### config.mk
export PLATFORM = asap7
export DESIGN_NAME = instruction_mem_mp
export DESIGN_NICKNAME = d
export VERILOG_FILES = /design/src/rtl/instruction_mem.sv
export SDC_FILE = /design/constraint.sdc
export NUM_CORES = 1
export LEC_CHECK = 0
export BUFFER_PORTS_ARGS = -buffer_cell BUFx4_ASAP7_75t_R
export CAP_MARGIN = 10
export CORE_UTILIZATION = 45
export CORNER = BC
export DETAILED_ROUTE_END_ITERATION = 8
export GPL_TIMING_DRIVEN = 0
export PLACE_DENSITY_LB_ADDON = 0.15
export SYNTH_ARGS = -nofsm -noshare
export SYNTH_HDL_FRONTEND = slang
export SYNTH_SLANG_ARGS = --single-unit
### constraint.sdc
# times in ps, capacitances in fF
create_clock -name clk -period 360 [get_ports clk]
set_clock_uncertainty 10 [all_clocks]
set_input_delay 36 -clock clk [delete_from_list [all_inputs] [get_ports clk]]
set_output_delay 36 -clock clk [all_outputs]
set_load 5 [all_outputs]
### src/rtl/instruction_mem.sv
// Multi-port instruction store: one streaming program-load port, NUM_SM registered
// read ports, and a hardware zero-sweep after reset or on request.

module instruction_mem_rd_port #(
  parameter int DATA_W = 16
) (
  input  logic              clk,
  input  logic              rst,
  input  logic              en,
  input  logic              zero,
  input  logic [DATA_W-1:0] word,
  output logic [DATA_W-1:0] data,
  output logic              valid
);
  always_ff @(posedge clk or negedge rst) begin
    if (!rst) begin
      data  <= '0;
      valid <= 1'b0;
    end else begin
      valid <= en;
      // The store is only partly swept while clearing, so mask it entirely.
      if (en) data <= zero ? '0 : word;
    end
  end
endmodule

module instruction_mem_mp #(
  parameter  int DATA_W = 16,
  parameter  int DEPTH  = 32,
  parameter  int NUM_SM = 4,
  localparam int AW     = $clog2(DEPTH)
) (
  input  logic                     clk,
  input  logic                     rst,
  input  logic                     clear_req,
  output logic                     clear_busy,
  input  logic                     load_start,
  input  logic [AW-1:0]            load_base,
  input  logic [AW:0]              load_len,
  input  logic                     load_valid,
  input  logic [DATA_W-1:0]        load_data,
  output logic                     load_ready,
  output logic                     load_done,
  input  logic [NUM_SM-1:0]        rd_en,
  input  logic [NUM_SM*AW-1:0]     rd_addr,
  output logic [NUM_SM*DATA_W-1:0] rd_data,
  output logic [NUM_SM-1:0]        rd_valid
);
  typedef enum logic [1:0] {S_CLEAR, S_IDLE, S_LOAD} state_t;

  state_t            state, state_nxt;
  logic [AW-1:0]     ptr, ptr_nxt;
  logic [AW:0]       cnt, cnt_nxt;
  logic              done_nxt;
  logic              we;
  logic [DATA_W-1:0] wdata;
  logic [DATA_W-1:0] mem [DEPTH];

  always_ff @(posedge clk or negedge rst) begin
    if (!rst) begin
      state     <= S_CLEAR;
      ptr       <= '0;
      cnt       <= '0;
      load_done <= 1'b0;
    end else begin
      state     <= state_nxt;
      ptr       <= ptr_nxt;
      cnt       <= cnt_nxt;
      load_done <= done_nxt;
    end
  end

  always_comb begin
    state_nxt = state;
    ptr_nxt   = ptr;
    cnt_nxt   = cnt;
    done_nxt  = 1'b0;
    we        = 1'b0;
    wdata     = '0;
    case (state)
      S_CLEAR: begin
        we      = 1'b1;
        ptr_nxt = ptr + AW'(1);
        if (ptr == AW'(DEPTH-1)) state_nxt = S_IDLE;
      end
      S_IDLE: begin
        // Clear wins over a simultaneous load_start, which is dropped.
        if (clear_req) begin
          state_nxt = S_CLEAR;
          ptr_nxt   = '0;
        end else if (load_start) begin
          if (load_len == '0) begin
            done_nxt = 1'b1;
          end else begin
            state_nxt = S_LOAD;
            ptr_nxt   = load_base;
            cnt_nxt   = load_len;
          end
        end
      end
      S_LOAD: begin
        if (load_valid) begin
          we      = 1'b1;
          wdata   = load_data;
          ptr_nxt = ptr + AW'(1);
          cnt_nxt = cnt - (AW+1)'(1);
          if (cnt == (AW+1)'(1)) begin
            state_nxt = S_IDLE;
            done_nxt  = 1'b1;
          end
        end
      end
      default: begin
        state_nxt = S_CLEAR;
        ptr_nxt   = '0;
      end
    endcase
  end

  // Read ports sample the pre-write contents, giving read-before-write on collision.
  always_ff @(posedge clk) begin
    if (we) mem[ptr] <= wdata;
  end

  assign load_ready = (state == S_LOAD);
  assign clear_busy = (state == S_CLEAR);

  for (genvar i = 0; i < NUM_SM; i++) begin : g_port
    instruction_mem_rd_port #(.DATA_W(DATA_W)) u_port (
      .clk   (clk),
      .rst   (rst),
      .en    (rd_en[i]),
      .zero  (clear_busy),
      .word  (mem[rd_addr[i*AW +: AW]]),
      .data  (rd_data[i*DATA_W +: DATA_W]),
      .valid (rd_valid[i])
    );
  end
endmodule

Word-level counts from Yosys, hierarchy flattened
Memories as Yosys holds them, arrays and structs flattened.
Index checks and enable logic that the tools add are counted.
W data, S select, Z words.
Storage, ports and cells
  flip-flop bits (word level): 82
  memories kept: 1
  bits in latches: 0
  memory bits (read-only): 0
  memory bits (writable): 512
Memories
  mem: words 32, width 16, read ports 4, clocked after memory_dff 0, wr ports 1, RTL line 57  | logic [DATA_W-1:0] mem [DEPTH];
Operators by class
  bitwise operators: 0
  muxes and demuxes: 33
  order comparisons: 0
  eq/ne operators: 12
  multiply operators: 0
  reduce and logical (&&, ||, !) cells: 6
  add/sub/neg operators: 2
  shifts and indexed selects: 0
  divide/modulo/power cells: 0
Operator list (number)
  $mux W16: 6
  $mux W6: 4
  $mux W5: 4
  $pmux W5 S3: 1
  $mux W2: 6
  $pmux W6 S2: 1
  $ne A2 B2 Y1 const B: 5
  $reduce_and A5 Y1: 2
  $mux W1: 8
  $eq A6 B1 Y1 const B: 1
  $logic_not A6 Y1: 1
  $ne A3 B3 Y1 const B: 2
  $pmux W2 S3: 1
  $sub A6 B1 Y6 const B: 1
  $add A5 B1 Y5 const B: 1
  $eq A5 B5 Y1 const B: 1
  $pmux W1 S2: 2
  $reduce_and A3 Y1: 1
  $eq A2 B1 Y1 const B: 1
  $eq A2 B2 Y1 const B: 1
  $logic_not A2 Y1: 1
  $ne A2 B1 Y1 const B: 1
  $reduce_bool A2 Y1: 1

Depth between registers and ports, before layout
Gate-level depths: netlist (run 1).
  depth after elaboration: 5
  depth in mapped cells: 10
  gate-level depth less buffers: 6

Hierarchy
From an unflattened synthesis (run 1), not the netlist that was laid out.
Unflattened totals
  cells, all modules: 5662
  area total of the unflattened synthesis: 651.595 sq um
Modules (own cells, without submodules)
  instruction_mem_mp: area each 597.241 sq um, cells each 5370, times used 1, seq. area each 154.606 sq um
  instruction_mem_rd_port: area each 13.589 sq um, cells each 73, times used 4, seq. area each 6.444 sq um

Worst setup path after synthesis (run 1)
OpenSTA, ideal clock, no wires.
  kind: register -> register
  from: register state[1]
  to: memory mem[29][12]
  setup slack: 121.9 ps
  stages on the path, launching flop included: 9
  data arrival time: 213.1 ps
  buffers on the path: 3
  cell sequence: DFFASRHQNx1 > OR2x2 > AND4x1 > BUFx2 > BUFx2 > NAND2x1 > BUFx2 > NAND2x1 > OA21x2
On the way
  longest elaborated chain between the ends: 4
  elaborated cells between the ends (all ways): 6
Ends and longest elaborated chain
  start: declaration: RTL line 51  | state_t state, state_nxt;
  start signal: assignment: RTL line 66  | state <= state_nxt;
  $eq A2 B2 Y1 or $logic_not A2 Y1 (tied branches): RTL line 80  | case (state)
  $pmux W1 S2: RTL line 80
  $mux W1: RTL line 122  | if (we) mem[ptr] <= wdata;
  $mux W1 (not written as such): RTL line 122
  end: declaration: RTL line 57
Parallel ways exist; a longest one is shown, timed or not.

Worst setup path in the final report (run 1)
Ends and elaborated chain as after synthesis.

==> flow_summary.ini, run 1 <==
[critical_path]
ff2ff_path_depth = 8
r2r_setup_slack_ps = 57
r2r-end = mem[29][12]
required_ps = 419
crit_top_cell = BUFx2
cpPeakStageDelay_ps = 56
path_cells = OR2x2 > AND4x1 > BUFx2 > BUFx2 > NAND2x1 > BUFx2 > NAND2x1 > OA21x2
crit_path_top_delay_cell = DFFASRHQNx1
startpoint = state[1]
r2r-start = state[1]
critPathArrivalTime_ps = 362
start_kind = register
path_max_fanout = 10
critPathKind = reg2reg
cp-endpoint = mem[29][12]
critPathCaptureType = register

[placement]
portBuffers = 113
dpl.hpwl_mm = 24.77
dpl-instance-area_sq_um = 668.8
gp_congestion = 0.8005

[detailed_routing]
drc = 0
dr.pass1.iters = 6
drtIter0Drc = 2494
via_per_inst = 10.00
ant_nets = 0
drt-total-wl_mm = 32.40
wl_per_cell_microns = 5.003
vias = 64789

[power_and_ir_drop]
power.share.clock = 0.133
p_per_area_nw_per_um2 = 22890
seq_power_share = 0.341
swShare = 0.4086
pwr-share-comb = 0.526
internal_power_mw = 9.377
p_leak_nw = 446.3
p_switching_mw = 6.480
ir_worst_vdd_mv = 12.02

[yosys]
ys_ff_latch = 594
syn_inst = 5763
synth.cell_area_sq_um = 643.2
async_flop_share = 0.1380
synth_ff_type = DFFHQNx1
postSynthAreaPerCell_sq_um = 0.1116
yosysUniqueCellTypes = 33
ys_warn_count = 1
yosysSeqAreaShare = 0.2804

[sta]
drv_slew = 0
finalSetupViolCount = 0
worst_slew_pin_slew_ps = 125.8
finalCritPeriodShare = 0.8425
clock.fmax_ghz = 3.297
final-hold-violation-count = 0
period_needed_ps = 303.3
final.setup.tns_ps = 0
rsz0062_at_grt = false
slew_headroom = 0.6070

[finish]
final_cell_mix = AO21x1, NAND2x1, OA211x2
postLayoutCellArea_sq_um = 692.8
final_core_util = 0.4891
drive_above_1_share = 0.3652
layout_commonest_cell = AO21x1
synthToLayoutAreaGrowth_pct = 7.707
diodes = 0
nNetsFinal = 6159

[die]
fp.coreArea_sq_um = 1417
die_y_microns = 39.81
dieArea_sq_um = 1585
die_w_microns = 39.81
start_util = 0.4541
ios = 127
rows = 139

[clocking]
path_clk_slew_ps = 18
cts.sink_count = 594
clockRootBuffer = BUFx8
cts_setup_buffers = 0
cts_tree = built
clk_path_buf_depth = 3
clock_latency_ps = 84
htreeDepth = 2
cts_buffers = 34

[hold_path]
min-delay-path-class = in2reg
whs_path_depth = 4

[grt]
grt_use_total = 0.2330
grt_pass1_wl_mm = 41.11
overflow = 0
grt_pass1_vias = 50536
grt_max_degree = 63

[status]
status = completed

[run]
drv_cap = 0
-- power by group through the flow --
stage / sequential, mW / clock (mW) / combinational [mW]
floorplan: 5.25 / 0 / 6.48
global placement: 5.47 / 0 / 7.95
detailed placement: 5.47 / 0 / 7.99
CTS: 5.38 / 2.09 / 8.08
global route: 5.44 / 2.15 / 8.42
finish: 5.41 / 2.10 / 8.34
-- logic make-up after synthesis --
logic type      after synthesis  synth area share
compound gates             2119            0.3424
other cells                   1        0.00006800
buf+inv                    1105            0.1108
flops                       594            0.2804
simple gates               1944            0.2664
-- flip-flops by register name (all words and copies together) (netlist names) --
name                 flops
mem                    512
cnt                      6
state                    2
g_port.u_port.valid      4
ptr                      5
load_done                1
g_port.u_port.data      64
-- worst min path at each step --
stage	from	end	slack, ps
floorplan	rst	cnt[0]	9
global placement	cnt[3]	cnt[3]	31
detailed placement	cnt[3]	cnt[3]	31
CTS	load_data[9]	mem[11][9]	0.6
global route	load_data[9]	mem[11][9]	2
finish	load_data[9]	mem[11][9]	2
-- worst max-delay path, delay by kind of cell (launching register included) --
kind | cells | cell delay (ps)
buf+inv | 3 | 105
simple gates | 4 | 89
compound gates | 1 | 17
flops | 1 | 56
-- stage by stage --
| step | worst slack, ps | cells | power [mW] | hold WS (ps) |
|---|---|---|---|---|
| finish | 56.70 | 6476 | 15.86 | 1.506 |
| global route | 58.93 | 6476 | 16.02 | 1.567 |
| CTS | 58.68 | 6476 | 15.55 | 0.5704 |
| detailed placement | 61.04 | 6306 | 13.46 | 30.98 |
| global placement | 59.46 | 6305 | 13.42 | 30.52 |
| floorplan | 121.9 | 5844 | 11.73 | 9.097 |
-- what timing repair did --
item	4_1_cts	5_1_grt
endpoints found under the hold margin	113	0
hold buffers	109	0
gates resized for setup	0	0
-- metal layers --
metal,track usage,vias up,wire length [microns],part of all wire
M7,0.0007003,-,23,0.00071
M6,0.006797,14,369,0.011
M5,0.1045,321,2522,0.078
M4,0.1827,1817,7138,0.22
M3,0.4073,8393,13150,0.41
M2,0.4639,33890,9193,0.28
M1,-,20354,-,-
-- cell usage after synthesis, types with 2 or more instances --
cell type | n | area, sq um
BUFx2 | 657 | 47.90
NAND2x1 | 821 | 71.82
OA21x2 | 238 | 24.29
AO21x1 | 936 | 81.88
AOI21x1 | 5 | 0.5832
DFFHQNx1 | 512 | 149.3
AO22x1 | 2 | 0.2624
AND2x2 | 116 | 10.15
BUFx4f | 11 | 1.283
AND3x1 | 39 | 3.412
INVx1 | 376 | 16.45
INVx2 | 7 | 0.4082
BUFx3 | 44 | 3.849
AO221x1 | 4 | 0.5832
OAI22x1 | 4 | 0.5832
DFFASRHQNx1 | 82 | 31.08
BUFx6f | 9 | 1.312
OA22x2 | 2 | 0.2916
OR4x1 | 76 | 7.757
OR3x1 | 207 | 18.11
AO211x2 | 3 | 0.6998
AO32x1 | 67 | 7.815
NOR2x1 | 612 | 53.54
AOI211x1 | 53 | 9.273
OA211x2 | 802 | 93.55
AND4x1 | 9 | 0.9185
OR2x2 | 63 | 5.511
-- final cells by class --
| type | count | area, sq um |
|---|---|---|
| Fill cell | 7983 | 723.8 |
| Clock inverter | 12 | 2.318 |
| Sequential cell | 594 | 180.4 |
| Clock buffer | 49 | 13.76 |
| Multi-Input combinational cell | 4063 | 391.5 |
| Tap cell | 348 | 10.15 |
| Inverter | 384 | 16.93 |
| Timing Repair Buffer | 223 | 19.80 |
| Buffer | 721 | 54.34 |
| Tie cell | 82 | 3.587 |
No activity file was read; power rests on OpenSTA's default activity.
==> inputs of run 2 (changes only) <==
- ABC_AREA: not set -> 1
- clock period: 360 -> 285 ps (I/O delays scaled with it)
==> run 2 against run 1 <==
Effect of this change:
- the run now ends with negative setup slack unresolved
- fmax up 5.4%
- sequential share of layout area fell by 3.6 points
- setup slack worse by 60 ps
- critical path type unchanged
- clock power is 30% higher
- non-clock buffer count rose by 75
- first-iteration DRC count is 35% lower
- final cell count rose by 15%
- flip-flop and latch count is the same
- wire length up 21%
- via count up 13%
- final area grew 16%
==> flow_summary.ini, run 2 <==
[status]
violations = negative setup slack
status = finished with violations

[critical_path]
r2r_setup_slack_ps = -3
critPathArrivalTime_ps = 339
required_ps = 336
critPathKind = reg2reg
cpPeakStageDelay_ps = 56
path_cells = AND2x4 > BUFx12f > NOR2x1 > BUFx2 > OAI21x1 > BUFx2 > OAI21x1
crit_path_top_delay_cell = DFFASRHQNx1
path_max_fanout = 10
critPathCaptureType = register
start_kind = register

[power_and_ir_drop]
pwr-share-comb = 0.528
power.share.clock = 0.148
p_total_mw = 18.52
p_switching_mw = 8.432
swShare = 0.4553
ir_worst_vdd_mv = 8.032
p_per_area_nw_per_um2 = 23070
internal_power_mw = 10.09
p_leak_nw = 473.8
seq_power_share = 0.325

[finish]
diodes = 0
fin_cells = 7419
layout_commonest_cell = NAND2x1
fill_cells = 9048
nNetsFinal = 7073
drive_above_1_share = 0.2658
synthToLayoutAreaGrowth_pct = 7.180
max_flop_register = mem
largest_register_ffs = 512
postLayoutCellArea_sq_um = 802.9
reg.largest.list = mem: 512 flops, g_port.u_port.data: 64 flops, cnt: 6 flops
final_cell_mix = NAND2x1, BUFx2, OAI21x1

[yosys]
synth_xor_area_frac = 0.0006423
synth_ff_type = DFFHQNx1
syn_inst = 6628
synth_compound_area_frac = 0.4073
yosysSeqAreaShare = 0.2408
ys_warn_count = 1
synthAdderAreaFrac = 0
yosys-top-cells-area = DFFHQNx1, NAND2x1, OAI21x1, OA21x2, AOI21x1
ys_ff_latch = 594
synth_top_area_share = 0.1993
synthTopCellsByCount = NAND2x1, OAI21x1, OA21x2
synth.cell_area_sq_um = 749.1
synth.most_common_cell = NAND2x1
yosysUniqueCellTypes = 32
synth_comb_area_leader = compound AO/OA/AOI/OAI gates
postSynthAreaPerCell_sq_um = 0.1130
yosys.area_share.simple = 0.2522
synth_top_area_cell = DFFHQNx1
async_flop_share = 0.1380

[clocking]
cts_buffers = 36
path_clk_slew_ps = 15
cts_tree = built
clockRootBuffer = BUFx8
clock_latency_ps = 81
clk_path_buf_depth = 3
cts.sink_count = 594
htreeDepth = 2

[detailed_routing]
wl_per_cell_microns = 5.275
ant_nets = 0
dr.pass1.iters = 5
via_per_inst = 9.895
vias = 73410
drtIter0Drc = 1632
m3_length_mm = 17.03
drt-total-wl_mm = 39.13
drc = 0
wl_m4_mm = 7.380
wl_m2_mm = 11.29

[placement]
gp_congestion = 0.7924
portBuffers = 110
dpl-instance-area_sq_um = 774.8
dp.cells = 7195
dpl.hpwl_mm = 29.93

[grt]
grt_pass1_vias = 57695
grt_pass1_wl_mm = 49.47
busiest_layer = M2
use_m4 = 0.1532
m3_usage = 0.4579
gr-usage-m2 = 0.4780
overflow = 0
grt_max_degree = 41
grt_use_total = 0.2435

[sta]
drv_slew = 0
clock.fmax_ghz = 3.474
final-hold-violation-count = 0
final.setup.tns_ps = -2.812
slew_headroom = 0.4226
finalCritPeriodShare = 1.010
period_needed_ps = 287.8
setup_ws_ps = -2.812
finalSetupViolCount = 1
worst_slew_pin_slew_ps = 184.8
rsz0062_at_grt = false

[die]
die_w_microns = 42.80
rows = 150
ios = 127
dieArea_sq_um = 1832
die_y_microns = 42.80
start_util = 0.4537
fp.coreArea_sq_um = 1651

[run]
drv_cap = 0

[hold_path]
min-delay-path-class = in2async
==> run 2: cell types whose count changed after synthesis, sizes merged, moves of 206 or more <==
| cell | change |
|---|---|
| NAND2 | +496 |
| OA211 | -802 |
| OAI21 | +763 |
| OA21 | +467 |
| AOI21 | +561 |
| AO21 | -348 |
| AND3 | +253 |
| OR3 | -206 |
==> run 2: cell families after synthesis <==
family,count (synthesis)
AOI/OAI and AO/OA,2771
xor gates and xnor gates,3
buffers and inverters,1122
other,1
and+or+nand+nor,2137
DFF,594
==> run 2: layer usage <==
layer | up-vias | share of wire
M1 | 22733 | -
M2 | 39563 | 0.29
M3 | 9012 | 0.44
M4 | 1878 | 0.19
M5 | 206 | 0.078
M6 | 18 | 0.0076
M7 | - | 0.0020
==> run 2: final cells by class <==
cell class	instances	area [sq um]	share of cell area
flip-flops and latches	594	180.4	0.2247
plain buffers	749	57.80	0.07198
well taps	376	10.96	0.01366
clock buffers	49	13.66	0.01702
inverters	373	16.37	0.02039
clock inverters	15	2.464	0.003069
repair buffers	270	23.09	0.02876
tie cells	82	3.587	0.004467
multi-input cells	4911	494.6	0.6160
==> run 2: final timing paths <==
| check | start | endpoint | cells after the start |
|---|---|---|---|
| min reg2reg | g_port[3].u_port.data[2] | g_port[3].u_port.data[2] | 3 |
| min in group clk | rd_addr[8] | g_port[1].u_port.data[9] | 6 |
| min | rst | g_port[3].u_port.data[11] | 5 |
| max in group asynchronous | rst | g_port[3].u_port.data[7] | 6 |
| max | state[1] | g_port[1].u_port.data[6] | 7 |
| max reg2reg | state[1] | g_port[1].u_port.data[6] | 7 |
==> run 2: power groups by stage <==
| stage | clock network, mW | registers [mW] | logic [mW] |
|---|---|---|---|
| 4_1_cts | 2.70 | 5.95 | 9.44 |
| 5_1_grt | 2.79 | 6.02 | 9.84 |
| 2_1_floorplan | 0 | 5.90 | 7.55 |
| 6_report | 2.74 | 6.01 | 9.77 |
| 3_5_place_dp | 0 | 6.16 | 9.39 |
| 3_3_place_gp | 0 | 6.16 | 9.33 |
==> run 2: worst max-delay path: cells and delay by family (launching register included) <==
kind | cells | cell delay [ps]
buffers and inverters | 3 | 88
AND/OR/NAND/NOR | 2 | 60
flip-flops | 1 | 56
AO/OA/AOI/OAI | 2 | 35
==> run 2: what timing repair did <==
item | in CTS | in global routing
setup buffers | 1 | 9
pin swaps | 0 | 2
gates cloned | 0 | 0
endpoints found under the hold margin | 170 | 0
resized for setup | 0 | 3
hold buffers | 150 | 0
setup endpoints to repair | 57 | 37
==> run 2: metrics by stage <==
step | worst slack [ps] | hold WS [ps] | utilization
after floorplan | 43.08 | 1.597 | -
after global placement | -25.97 | 25.33 | 0.4693
after detailed placement | -27.42 | 25.37 | 0.4693
after CTS | 6.064 | 0.3345 | 0.4857
after global routing | 0.6840 | 6.708 | 0.4863
final | -2.812 | 4.534 | 0.4863
==> inputs of run 3 (changes only) <==
- MAX_ROUTING_LAYER: not set -> M5
- SYNTH_HIERARCHICAL: not set -> 1
- SYNTH_MINIMUM_KEEP_SIZE: not set -> 0
==> run 3 against run 2 <==
Effect of this change:
- the flow finishes with violations (max-slew violations, negative setup slack)
- core utilization shrank 0.16 points
- first-iteration DRC count down 21%
- synthesized cell count up 9.1%
- die area grew 5.2%
- global-route usage up 4.0 points
- synthesized area up 5.5%
- fmax about the same
- non-clock buffer count down 131
- flip-flop and latch count unchanged
- critical endpoint is now mem[9][14]
- largest cell class unchanged
- largest power group unchanged
==> flow_summary.ini, run 3 <==
[status]
status = finished with violations
violations = max-slew violations, negative setup slack

[yosys]
synth_compound_area_frac = 0.3547
ys_ff_latch = 594
synthAdderAreaFrac = 0
syn_inst = 7234
synth.cell_area_sq_um = 790.1
synth_xor_area_frac = 0.0008120
synth_comb_area_leader = compound AO/OA/AOI/OAI gates
yosys-top-cells-area = NAND2x1, DFFHQNx1, AOI21x1, OAI21x1, AO21x1
synthTopCellsByCount = NAND2x1, AOI21x1, OAI21x1
yosysSeqAreaShare = 0.2283
yosysUniqueCellTypes = 36
postSynthAreaPerCell_sq_um = 0.1092
yosys.area_share.simple = 0.3116
synth.most_common_cell = NAND2x1
async_flop_share = 0.1380
synth_top_area_share = 0.2222
synth_ff_type = DFFHQNx1
synth_top_area_cell = NAND2x1
ys_warn_count = 36

[critical_path]
critPathArrivalTime_ps = 352
start_kind = register
required_ps = 349
critPathKind = reg2reg
worst-path-buf-inv = 3
critPathCaptureType = register
path_cells = INVx1 > AND3x1 > BUFx2 > NAND2x1 > BUFx2 > NOR2x1 > AO21x1
crit_path_top_delay_cell = DFFASRHQNx1
path_max_fanout = 10
crit_top_cell = BUFx2
cpPeakStageDelay_ps = 56
critical-path-top-delay-family = buffers and inverters

[detailed_routing]
vias = 73583
ant_nets = 0
drtIter0Drc = 1284
dr.pass1.iters = 6
drt-total-wl_mm = 36.72
via_per_inst = 9.161
wl_per_cell_microns = 4.572
drc = 0

[sta]
worst_slew_pin_slew_ps = 339.1
finalCritPeriodShare = 1.010
finalSetupViolCount = 4
clock.fmax_ghz = 3.475
final.setup.tns_ps = -6.920
final-hold-violation-count = 0
period_needed_ps = 287.7
drv_slew = 31
rsz0062_at_grt = false
setup_ws_ps = -2.740
whs_ps = 7.949
slew_headroom = -0.05972

[placement]
portBuffers = 109
preCtsSetupSlack_ps = -28.02
dp.cells = 7806
dpl.hpwl_mm = 29.21
gp_congestion = 0.9721

[finish]
multi_input_area_sq_um = 527.1
drive_above_1_share = 0.1462
reg.largest.list = mem: 512 flops, g_port.u_port/data: 64 flops, cnt: 6 flops
final_cell_mix = NAND2x1, AOI21x1, OAI21x1
layout_commonest_cell = NAND2x1
nNetsFinal = 7676
fin_cells = 8032
final-seq-area_sq_um = 180.4
max_flop_register = mem
fill_cells = 10010
synthToLayoutAreaGrowth_pct = 6.738
diodes = 0
largest_register_ffs = 512

[die]
rows = 154
ios = 127
fp.coreArea_sq_um = 1740
dieArea_sq_um = 1927
die_y_microns = 43.90
start_util = 0.4540
die_w_microns = 43.90

[power_and_ir_drop]
ir_worst_vdd_mv = 7.174
p_leak_nw = 569.6
p_per_area_nw_per_um2 = 15310
p_total_mw = 12.91

[clocking]
cts_buffers = 36
cts.sink_count = 594
clk_path_buf_depth = 3
path_clk_slew_ps = 15
clock_latency_ps = 83
cts_tree = built
htreeDepth = 2
clockRootBuffer = BUFx8

[grt]
grt_use_total = 0.2830
grt_max_degree = 53
overflow = 0
grt_pass1_wl_mm = 47.38
grt_pass1_vias = 58479

[hold_path]
min-delay-path-class = in2reg

[run]
drv_cap = 0
## run 3: changes by cell type after synthesis, moves of 25 or more
cell	previous run	this run
INVx1	370	686
BUFx6f	8	33
AOI211x1	109	10
BUFx2	640	430
AND2x2	46	90
OA21x2	705	5
AO21x1	588	523
AOI221x1	34	0
NAND2x1	1292	2007
NOR2x1	477	378
AOI21x1	566	1182
## run 3: cell families after synthesis
kind of cell / after synthesis
xor gates and xnor gates: 4
DFF: 594
buffers and inverters: 1314
AOI/OAI and AO/OA: 2531
and+or+nand+nor: 2786
other: 5
## run 3: worst register-to-register path, delay by kind of cell (launching register included)
| kind | cells | stage delay (ps) |
|---|---|---|
| AOI/OAI and AO/OA | 1 | 18 |
| buffers and inverters | 3 | 98 |
| DFF | 1 | 56 |
| and+or+nand+nor | 3 | 97 |
## run 3: cell type report
cell class,instances,area share
multi-input cells,5321,0.6250
flip-flops and latches,594,0.2139
plain buffers,617,0.06124
inverters,697,0.03653
repair buffers,271,0.02796
clock buffers,50,0.01565
well taps,386,0.01335
tie cells,82,0.004253
clock inverters,14,0.002092
## run 3: final timing paths
kind                                            from                        end  slack, ps  depth (start not counted)
setup / recovery                              ptr[3]                 mem[9][14]         -3                          7
hold / removal                             clear_req                     cnt[5]          8                          8
setup reg to reg                              ptr[3]                 mem[9][14]         -3                          7
hold reg to reg            g_port[2].u_port/data[13]  g_port[2].u_port/data[13]         37                          3
max in group asynchronous                        rst  g_port[0].u_port/data[11]        189                          4
min in group asynchronous                        rst   g_port[3].u_port/data[7]         17                          5
## run 3: layer usage
metal | vias up | track usage | routed length [microns]
M1 | 23925 | - | -
M2 | 40526 | 0.4442 | 11270
M3 | 7748 | 0.4252 | 16610
M4 | 1384 | 0.1027 | 5950
M5 | 0 | 0.09848 | 2894
M6 | 0 | - | 0
M7 | - | - | 0
## run 3: what timing repair did
action                                  CTS  global route
hold buffers                            134             0
gates resized for setup                   3             2
setup buffers                             7            21
endpoints found under the setup margin  255           112
pin swaps                                 2             4
endpoints found under the hold margin   193             0
## run 3: where the power goes
group          internal, mW  leakage, nW  switching, mW
logic                  1.84          463           4.37
clock network          1.33         14.1           1.28
registers              3.88         92.8          0.207
## run 3: metrics by stage
stage,instance area (sq um),util
6_report,843.3,0.4846
2_1_floorplan,793.4,-
5_1_grt,843.3,0.4846
3_3_place_gp,815.8,0.4688
4_1_cts,841.3,0.4834
3_5_place_dp,815.8,0.4688
